===== config.mk =====
export PLATFORM = ihp-sg13g2
export DESIGN_NAME = sha1_wb_host
export DESIGN_NICKNAME = d
export VERILOG_FILES = /design/src/rtl/sha1_wb_host.sv
export SDC_FILE = /design/constraint.sdc
export NUM_CORES = 2
export LEC_CHECK = 0
export BUFFER_PORTS_ARGS = -buffer_cell sg13g2_buf_4
export CORE_ASPECT_RATIO = 1.75
export CORE_UTILIZATION = 26
export DETAILED_ROUTE_END_ITERATION = 10
export PLACE_DENSITY = 0.51
export SYNTH_ARGS = -nofsm -noshare
export SYNTH_HDL_FRONTEND = slang
export SYNTH_SLANG_ARGS = --single-unit

===== constraint.sdc =====
create_clock -name wb_clk_i -period 1.35 [get_ports wb_clk_i]
set_input_delay 0.2025 -clock wb_clk_i [delete_from_list [all_inputs] [get_ports wb_clk_i]]
set_output_delay 0.2025 -clock wb_clk_i [all_outputs]
set_load 0.01 [all_outputs]

===== src/rtl/sha1_wb_host.sv =====
// Wishbone master that runs one 512-bit block through a memory-mapped SHA1 peripheral:
// ID check, arm, message load, DONE poll, digest readback.
module sha1_wb_host #(
   parameter logic [31:0] BASE_ADDRESS = 32'h30000024,
   parameter int          ACK_TIMEOUT  = 16,
   parameter int          POLL_MAX     = 255
) (
   input  logic         wb_clk_i,
   input  logic         reset,
   input  logic         start,
   input  logic [511:0] msg_i,
   output logic         busy,
   output logic         done_o,
   output logic [159:0] digest_o,
   output logic [1:0]   err_o,
   output logic         wbm_cyc_o,
   output logic         wbm_stb_o,
   output logic         wbm_we_o,
   output logic [3:0]   wbm_sel_o,
   output logic [31:0]  wbm_adr_o,
   output logic [31:0]  wbm_dat_o,
   input  logic         wbm_ack_i,
   input  logic [31:0]  wbm_dat_i
);

   localparam logic [31:0] ID_VALUE = 32'h53484131;
   localparam logic [31:0] ADR_ID   = BASE_ADDRESS + 32'h4;
   localparam logic [31:0] ADR_OPS  = BASE_ADDRESS + 32'h8;
   localparam logic [31:0] ADR_MSG  = BASE_ADDRESS + 32'hC;
   localparam logic [31:0] ADR_DIG  = BASE_ADDRESS + 32'h10;
   localparam int          ACK_W    = $clog2(ACK_TIMEOUT + 1);
   localparam logic [ACK_W-1:0] ACK_LAST = ACK_W'(ACK_TIMEOUT - 1);
   localparam logic [7:0]  POLL_LAST = 8'(POLL_MAX);

   localparam logic [1:0] ERR_OK   = 2'd0;
   localparam logic [1:0] ERR_ID   = 2'd1;
   localparam logic [1:0] ERR_ACK  = 2'd2;
   localparam logic [1:0] ERR_POLL = 2'd3;

   typedef enum logic [2:0] {
      S_IDLE, S_CHK_ID, S_ARM, S_LOAD, S_POLL, S_READ, S_FINISH
   } state_t;

   // Each access walks STB (one strobe cycle) -> WAIT (cyc held) -> GAP (cyc low).
   typedef enum logic [1:0] {PH_STB, PH_WAIT, PH_GAP} phase_t;

   state_t state, state_n;
   phase_t phase, phase_n;

   logic [15:0][31:0] msg_q;
   logic [4:0][31:0]  dig_q;
   logic [3:0]        word_cnt;
   logic [2:0]        dig_cnt;
   logic [7:0]        poll_cnt;
   logic [ACK_W-1:0]  ack_cnt;
   logic [1:0]        err_q;

   logic access, ack_ok, timeout;

   assign access    = (state != S_IDLE) && (state != S_FINISH);
   assign wbm_cyc_o = access && (phase != PH_GAP);
   assign wbm_stb_o = access && (phase == PH_STB);
   assign ack_ok    = wbm_cyc_o && wbm_ack_i;
   assign timeout   = access && (phase == PH_WAIT) && !wbm_ack_i && (ack_cnt == ACK_LAST);

   assign busy     = access;
   assign done_o   = (state == S_FINISH);
   assign err_o    = err_q;
   assign digest_o = dig_q;

   always_ff @(posedge wb_clk_i) begin
      if (reset) begin
         state <= S_IDLE;
         phase <= PH_STB;
      end else begin
         state <= state_n;
         phase <= phase_n;
      end
   end

   always_comb begin
      state_n = state;
      phase_n = phase;
      case (state)
         S_IDLE: begin
            phase_n = PH_STB;
            if (start) state_n = S_CHK_ID;
         end
         S_FINISH: begin
            phase_n = PH_STB;
            state_n = S_IDLE;
         end
         default: begin
            if (phase == PH_GAP) begin
               phase_n = PH_STB;
            end else if (ack_ok) begin
               phase_n = PH_GAP;
               case (state)
                  S_CHK_ID: state_n = (wbm_dat_i == ID_VALUE) ? S_ARM : S_FINISH;
                  S_ARM:    state_n = S_LOAD;
                  S_LOAD:   if (word_cnt == 4'd15) state_n = S_POLL;
                  S_POLL: begin
                     if (wbm_dat_i[3])                state_n = S_READ;
                     else if (poll_cnt == POLL_LAST)  state_n = S_FINISH;
                  end
                  S_READ:   if (dig_cnt == 3'd4) state_n = S_FINISH;
                  default: ;
               endcase
            end else if (timeout) begin
               state_n = S_FINISH;
            end else if (phase == PH_STB) begin
               phase_n = PH_WAIT;
            end
         end
      endcase
   end

   always_ff @(posedge wb_clk_i) begin
      if (reset) begin
         msg_q    <= '0;
         dig_q    <= '0;
         word_cnt <= '0;
         dig_cnt  <= '0;
         poll_cnt <= '0;
         ack_cnt  <= '0;
         err_q    <= ERR_OK;
      end else begin
         // Counts wait cycles only; reloads on every strobe.
         if (phase == PH_WAIT) begin
            if (ack_cnt != ACK_LAST) ack_cnt <= ack_cnt + ACK_W'(1);
         end else begin
            ack_cnt <= '0;
         end

         case (state)
            S_IDLE: if (start) begin
               msg_q    <= msg_i;
               err_q    <= ERR_OK;
               word_cnt <= '0;
               dig_cnt  <= '0;
               poll_cnt <= '0;
            end
            S_CHK_ID: if (ack_ok && (wbm_dat_i != ID_VALUE)) err_q <= ERR_ID;
            S_LOAD:   if (ack_ok && (word_cnt != 4'd15)) word_cnt <= word_cnt + 4'd1;
            S_POLL: if (ack_ok && !wbm_dat_i[3]) begin
               if (poll_cnt == POLL_LAST) err_q <= ERR_POLL;
               else                       poll_cnt <= poll_cnt + 8'd1;
            end
            S_READ: if (ack_ok) begin
               dig_q[dig_cnt] <= wbm_dat_i;
               if (dig_cnt != 3'd4) dig_cnt <= dig_cnt + 3'd1;
            end
            default: ;
         endcase

         if (timeout) err_q <= ERR_ACK;
      end
   end

   always_comb begin
      wbm_adr_o = '0;
      wbm_we_o  = 1'b0;
      wbm_dat_o = '0;
      wbm_sel_o = '0;
      if (wbm_cyc_o) begin
         wbm_sel_o = 4'hF;
         case (state)
            S_CHK_ID: wbm_adr_o = ADR_ID;
            S_ARM: begin
               wbm_adr_o = ADR_OPS;
               wbm_we_o  = 1'b1;
               wbm_dat_o = 32'h1;
            end
            S_LOAD: begin
               wbm_adr_o = ADR_MSG;
               wbm_we_o  = 1'b1;
               wbm_dat_o = msg_q[word_cnt];
            end
            S_POLL:   wbm_adr_o = ADR_OPS;
            S_READ:   wbm_adr_o = ADR_DIG;
            default: ;
         endcase
      end
   end

endmodule


Yosys cells after proc, flatten, opt, wreduce, memory -nomap -nowiden

Index checks and enable logic that the tools add are counted.

Word-level logic and storage cells: 158
Output and inout bits: 235
Memory bits (writable): 0
Memories: 0
Bits of input ports: 548
Latch bits: 0
Memory bits (read-only): 0
Register bits: 699

Shift-type cells: 0
Multiplexer cells: 43
Div/mod/pow operators: 0
Eq/ne operators: 37
Multipliers: 0
Bitwise gates (word level): 2
$add $sub $neg: 4
Reductions and logical operators: 39
Magnitude comparators: 3

Operators by type and width:

| cell                   | number |
|---|---|
| $bwmux W160            | 1 |
| $bmux W32 S4           | 1 |
| $pmux W30 S4           | 1 |
| $demux W32 S3          | 1 |
| $mux W32               | 3 |
| $pmux W32 S2           | 1 |
| $mux W3                | 12 |
| $eq A32 B31 Y1 const B | 1 |
| $ne A32 B31 Y1 const B | 1 |
| $mux W30               | 1 |
| $mux W8                | 3 |
| $ne A2 B2 Y1 const B   | 10 |
| $ne A3 B3 Y1 const B   | 6 |
| $mux W2                | 8 |
| $pmux W8 S2            | 1 |
| $ne A5 B4 Y1 const B   | 3 |
| $pmux W3 S5            | 1 |
| $eq A3 B3 Y1 const B   | 4 |
| $mux W4                | 3 |
| $pmux W3 S2            | 2 |
| $logic_and A1 B1 Y1    | 11 |
| $reduce_and A5 Y1      | 2 |
| $add A8 B1 Y8 const B  | 1 |
| $eq A8 B8 Y1 const B   | 1 |
| 33 further kinds       | 49 |

Longest topological paths before layout

Word-level depth: 9
Gate-level depth with buffers: 11
Gate-level depth less buffers: 8

Worst setup path after synthesis

OpenSTA, ideal clock, no wires.

Path kind: reg2out
Start: register word_cnt[1]
End: output wbm_dat_o[12]
Stages on the path, launching flop included: 6
Setup slack: -0.041 ns
Data arrival time: 1.188 ns
Data required time: 1.148 ns
Path buffers: 2
Cell sequence: dfrbpq_1 -> buf_2 -> buf_1 -> mux4_1 -> mux4_1 -> nor2b_1

Cells in the longest elaborated chain, start to end: 4

Ends and longest elaborated chain:

| item                           | line | RTL |
|---|---|---|
| start, declared                | 52   | `logic [3:0] word_cnt;` |
| start signal, assigned         | 144  | `S_LOAD: if (ack_ok && (word_cnt != 4'd15)) word_cnt <= word_cnt + 4'd1;` |
| $bmux W32 S4                   | 177  | `wbm_dat_o = msg_q[word_cnt];` |
| $mux W32 (implied by the code) | 177  |  |
| $pmux W32 S2                   | 167  | `case (state)` |
| $mux W32                       | 165  | `if (wbm_cyc_o) begin` |
| end, declared                  | 21   | `output logic [31:0] wbm_dat_o,` |

Every way passes these cells. The select of a mux whose other input is x is not followed.

Worst setup path in the final report

Start: register word_cnt[1]
End: output wbm_dat_o[17]

The elaborated chain is that of the path after synthesis.

==> key figures <==
Drt
  – Final wirelength: 236100 um
  – Via count: 33442
  – Number of remaining DRC errors: 0
  – TritonRoute pass-1 iters: 5
  – Vias per cell: 5.595
  – Post-DRT Antenna Nets: 0
  – Wirelength per Cell: 39.51 um
  – Initial DRC Count: 2046

GRT
  – Initial antenna violation count: 11
  – Vias in the first global route: 34296
  – Largest net degree at the start of global routing: 17
  – All-Layer GR Usage: 0.1043
  – Grt ovf: 0
  – First-pass GRT wire length: 313600 um

Synth
  – Syn Std Cell Area: 62810 um^2
  – Area leader, netlist: dfrbpq_1
  – Sequential share of the synthesized area: 0.5451
  – Share of the synthesized area in the top cell type: 0.5451
  – Mapped Cells: 3483
  – Ys Warns: 1
  – Yosys reg bits: 699
  – Netlist cell types: 39
  – Top_reg_cell synth: dfrbpq_1
  – Post-Syn Area per Cell: 18.03 um^2
  – Synth top area cells: dfrbpq_1 (55%), nand2_1 (15%), mux4_1 (9.7%)

Die
  – Chip width: 406.6 um
  – I/O pin count: 783
  – TAP cells: 0
  – Die Y: 685.2 um
  – Core Area: 239800 um^2
  – Starting Density: 0.2619
  – Die ar.: 278600 um^2
  – Std-Cell Rows: 171

Power
  – Standby leakage power: 9169 nW
  – P_int: 61.53 mW
  – PwrDens: 726.6 nW/um^2
  – Share of power burned in combinational logic: 0.339
  – Total power: 81.53 mW
  – Sequential power share: 0.428
  – Maximum VDD drop: 32.21 mV
  – NetSw: 19.99 mW
  – Clock share of power: 0.233
  – Sw frac: 0.2452

Placed design
  – Pre-CTS setup slack: -0.3467 ns
  – Inst Count DP: 5236
  – Final GP Congestion: 0.6179
  – Port Buffers: 756
  – Dpl hpwl: 190600 um

CTS
  – CTS Root Buffer Type: buf_16
  – CTS tree: done
  – CTS buffer count: 105
  – Clock sink count: 699
  – Clk buf depth: 3
  – H-tree levels: 4
  – Clock transition at path regs: 0.03 ns
  – Clock Latency Late Sink: 0.37 ns

Critical path
  – CP dominant cell by count: buf_16
  – Crit. End Element: primary output
  – WS Path Type: flop to primary output
  – Worst path slowest cell: mux4_1
  – CP required: 1.15 ns
  – Crit-path cells: buf_16 -> buf_16 -> buf_16 -> mux4_1 -> mux4_1 -> nor2b_2 -> buf_8
  – CP Max Fanout: 7
  – Arr. time, crit path: 1.62 ns
  – FF-to-FF setup slack: -0.20 ns
  – Max stage delay on crit path: 0.30 ns
  – Reg2Reg Depth: 15
  – Critical Path Start Type: flop

Job
  – MaxCap Viol Count: 0

Outcome
  – Status: finished, violations left
  – Failing checks: max-fanout violations, negative setup slack

Timing
  – Max-fanout violation count: 1
  – Fin crit share: 1.350
  – Max-slew headroom: 0.8093
  – Worst setup margin: -0.4731 ns
  – Clock skew: 0.01338 ns
  – RSZ-0062 raised after global routing: yes
  – Final Setup Violations: 680
  – Tmin final: 1.823 ns
  – Final Hold Viols: 0
  – Max-slew violations: 0
  – Fmax: 548.5 MHz
  – Worst slew pin tran: 0.4780 ns

Cells and area
  – Synth-to-layout area growth: 78.64%
  – Share of layout cells above drive strength 1: 0.4873
  – Final Non-Filler Cells: 5977
  – Nets@finish: 6517

Min path
  – Worst hold path type: primary input to flop
  – Worst hold stages: 4
-- kinds of logic after synthesis --
family / after synthesis / synth area share
AND/OR/NAND/NOR: 1517 / 0.1843
XOR/XNOR: 7 / 0.001618
buffers and inverters: 382 / 0.06534
other: 2 / 0.0002311
AO/OA/AOI/OAI: 715 / 0.1060
multiplexers: 161 / 0.09734
flip-flops: 699 / 0.5451
-- stage by stage --
stage | instance area (um^2) | TNS (ns) | hold WS (ns) | util
after CTS | 100500 | -42.34 | 0.001462 | 0.4189
after global routing | 112200 | -122.85 | 0.001573 | 0.4679
after global placement | 82870 | -7.647 | 0.2864 | 0.3455
final | 112200 | -61.92 | 0.09541 | 0.4679
after floorplan | 68090 | 0 | 0.2717 | -
after detailed placement | 82890 | -7.049 | 0.2872 | 0.3456
-- sequential cells by signal, summed over array words and instances (netlist names) --
name and cells:
ack_cnt 5, dig_cnt 3, digest_o 160, err_o 2
msg_q 512, phase 2, poll_cnt 8, state 3
word_cnt 4
-- placed cells by master (no fill, tap or decap), types with 5 or more instances in the layout --
cell type	synthesis	routed
dlygate4sd3_1	0	528
buf_1	169	241
nor2b_1	44	14
nor2_1	26	17
tielo	1	26
xnor2_1	5	5
nand4_1	9	9
dfrbpq_1	699	695
a21oi_2	30	547
nor3_2	0	5
mux4_1	160	160
tiehi	1	699
o21ai_1	10	10
nand3_1	6	6
nor3_1	10	5
buf_4	36	767
nand2_1	1303	433
nand2b_1	14	11
a21oi_1	672	155
nor2b_2	1	31
nor2_2	2	11
buf_16	12	339
and2_1	9	7
inv_1	13	12
nor4_1	12	8
nand2_2	59	929
buf_8	25	184
nor4_2	1	5
buf_2	126	79
-- critical path: cells and delay by family, from the launching register on --
| kind | cells | cell delay, ns |
|---|---|---|
| DFF | 1 | 0.21 |
| buffers and inverters | 4 | 0.35 |
| and+or+nand+nor | 1 | 0.17 |
| muxes | 2 | 0.52 |
-- layer usage --
layer / wire length (um) / vias up / GRT usage / part of all wire
Metal1: - / 16688 / - / -
Metal2: 134000 / 16001 / 0.2740 / 0.57
Metal4: 6621 / 12 / 0.001749 / 0.028
Metal5: 117 / - / 0 / 0.00050
Metal3: 95390 / 741 / 0.1525 / 0.40
-- Yosys cell counts, types with 10 or more instances --
library cell,n
a21oi_1,672
a21oi_2,30
buf_1,169
buf_16,12
buf_2,126
buf_4,36
buf_8,25
dfrbpq_1,699
inv_1,13
mux4_1,160
nand2_1,1303
nand2_2,59
nand2b_1,14
nor2_1,26
nor2b_1,44
nor3_1,10
nor4_1,12
o21ai_1,10
-- cell type report --
class                   count  area [um^2]
tie cells                 725         5262
multi-input cells        2400        30670
flip-flops and latches    699        34250
diodes                      1        5.443
fillers                 13449       127600
repair buffers           2024        36770
clock buffers             114         5171
inverters                  14        90.72
-- final timing paths --
kind               start             to
max reg2reg     state[2]       state[1]
min           msg_i[160]     msg_q[160]
max          word_cnt[1]  wbm_dat_o[17]
min reg2reg   msg_q[480]     msg_q[480]
-- what timing repair did --
item | CTS | global route
setup endpoints to repair | 177 | 737
cloned | 0 | 0
endpoints found under the hold margin | 591 | 9
pin swaps | 99 | 633
resized for setup | 468 | 1698
hold buffers | 519 | 9
setup buffers | 51 | 79
-- power by group through the flow --
stage	Clock, mW	Combinational, mW	Sequential (mW)
2_1_floorplan	0	7.16	33.6
3_3_place_gp	0	13.7	34.9
3_5_place_dp	0	13.8	34.8
4_1_cts	19.2	18.6	34.6
5_1_grt	19.9	29.1	35.1
6_report	19.0	27.6	34.9
Note: power is estimated with default switching activity, not from simulation.
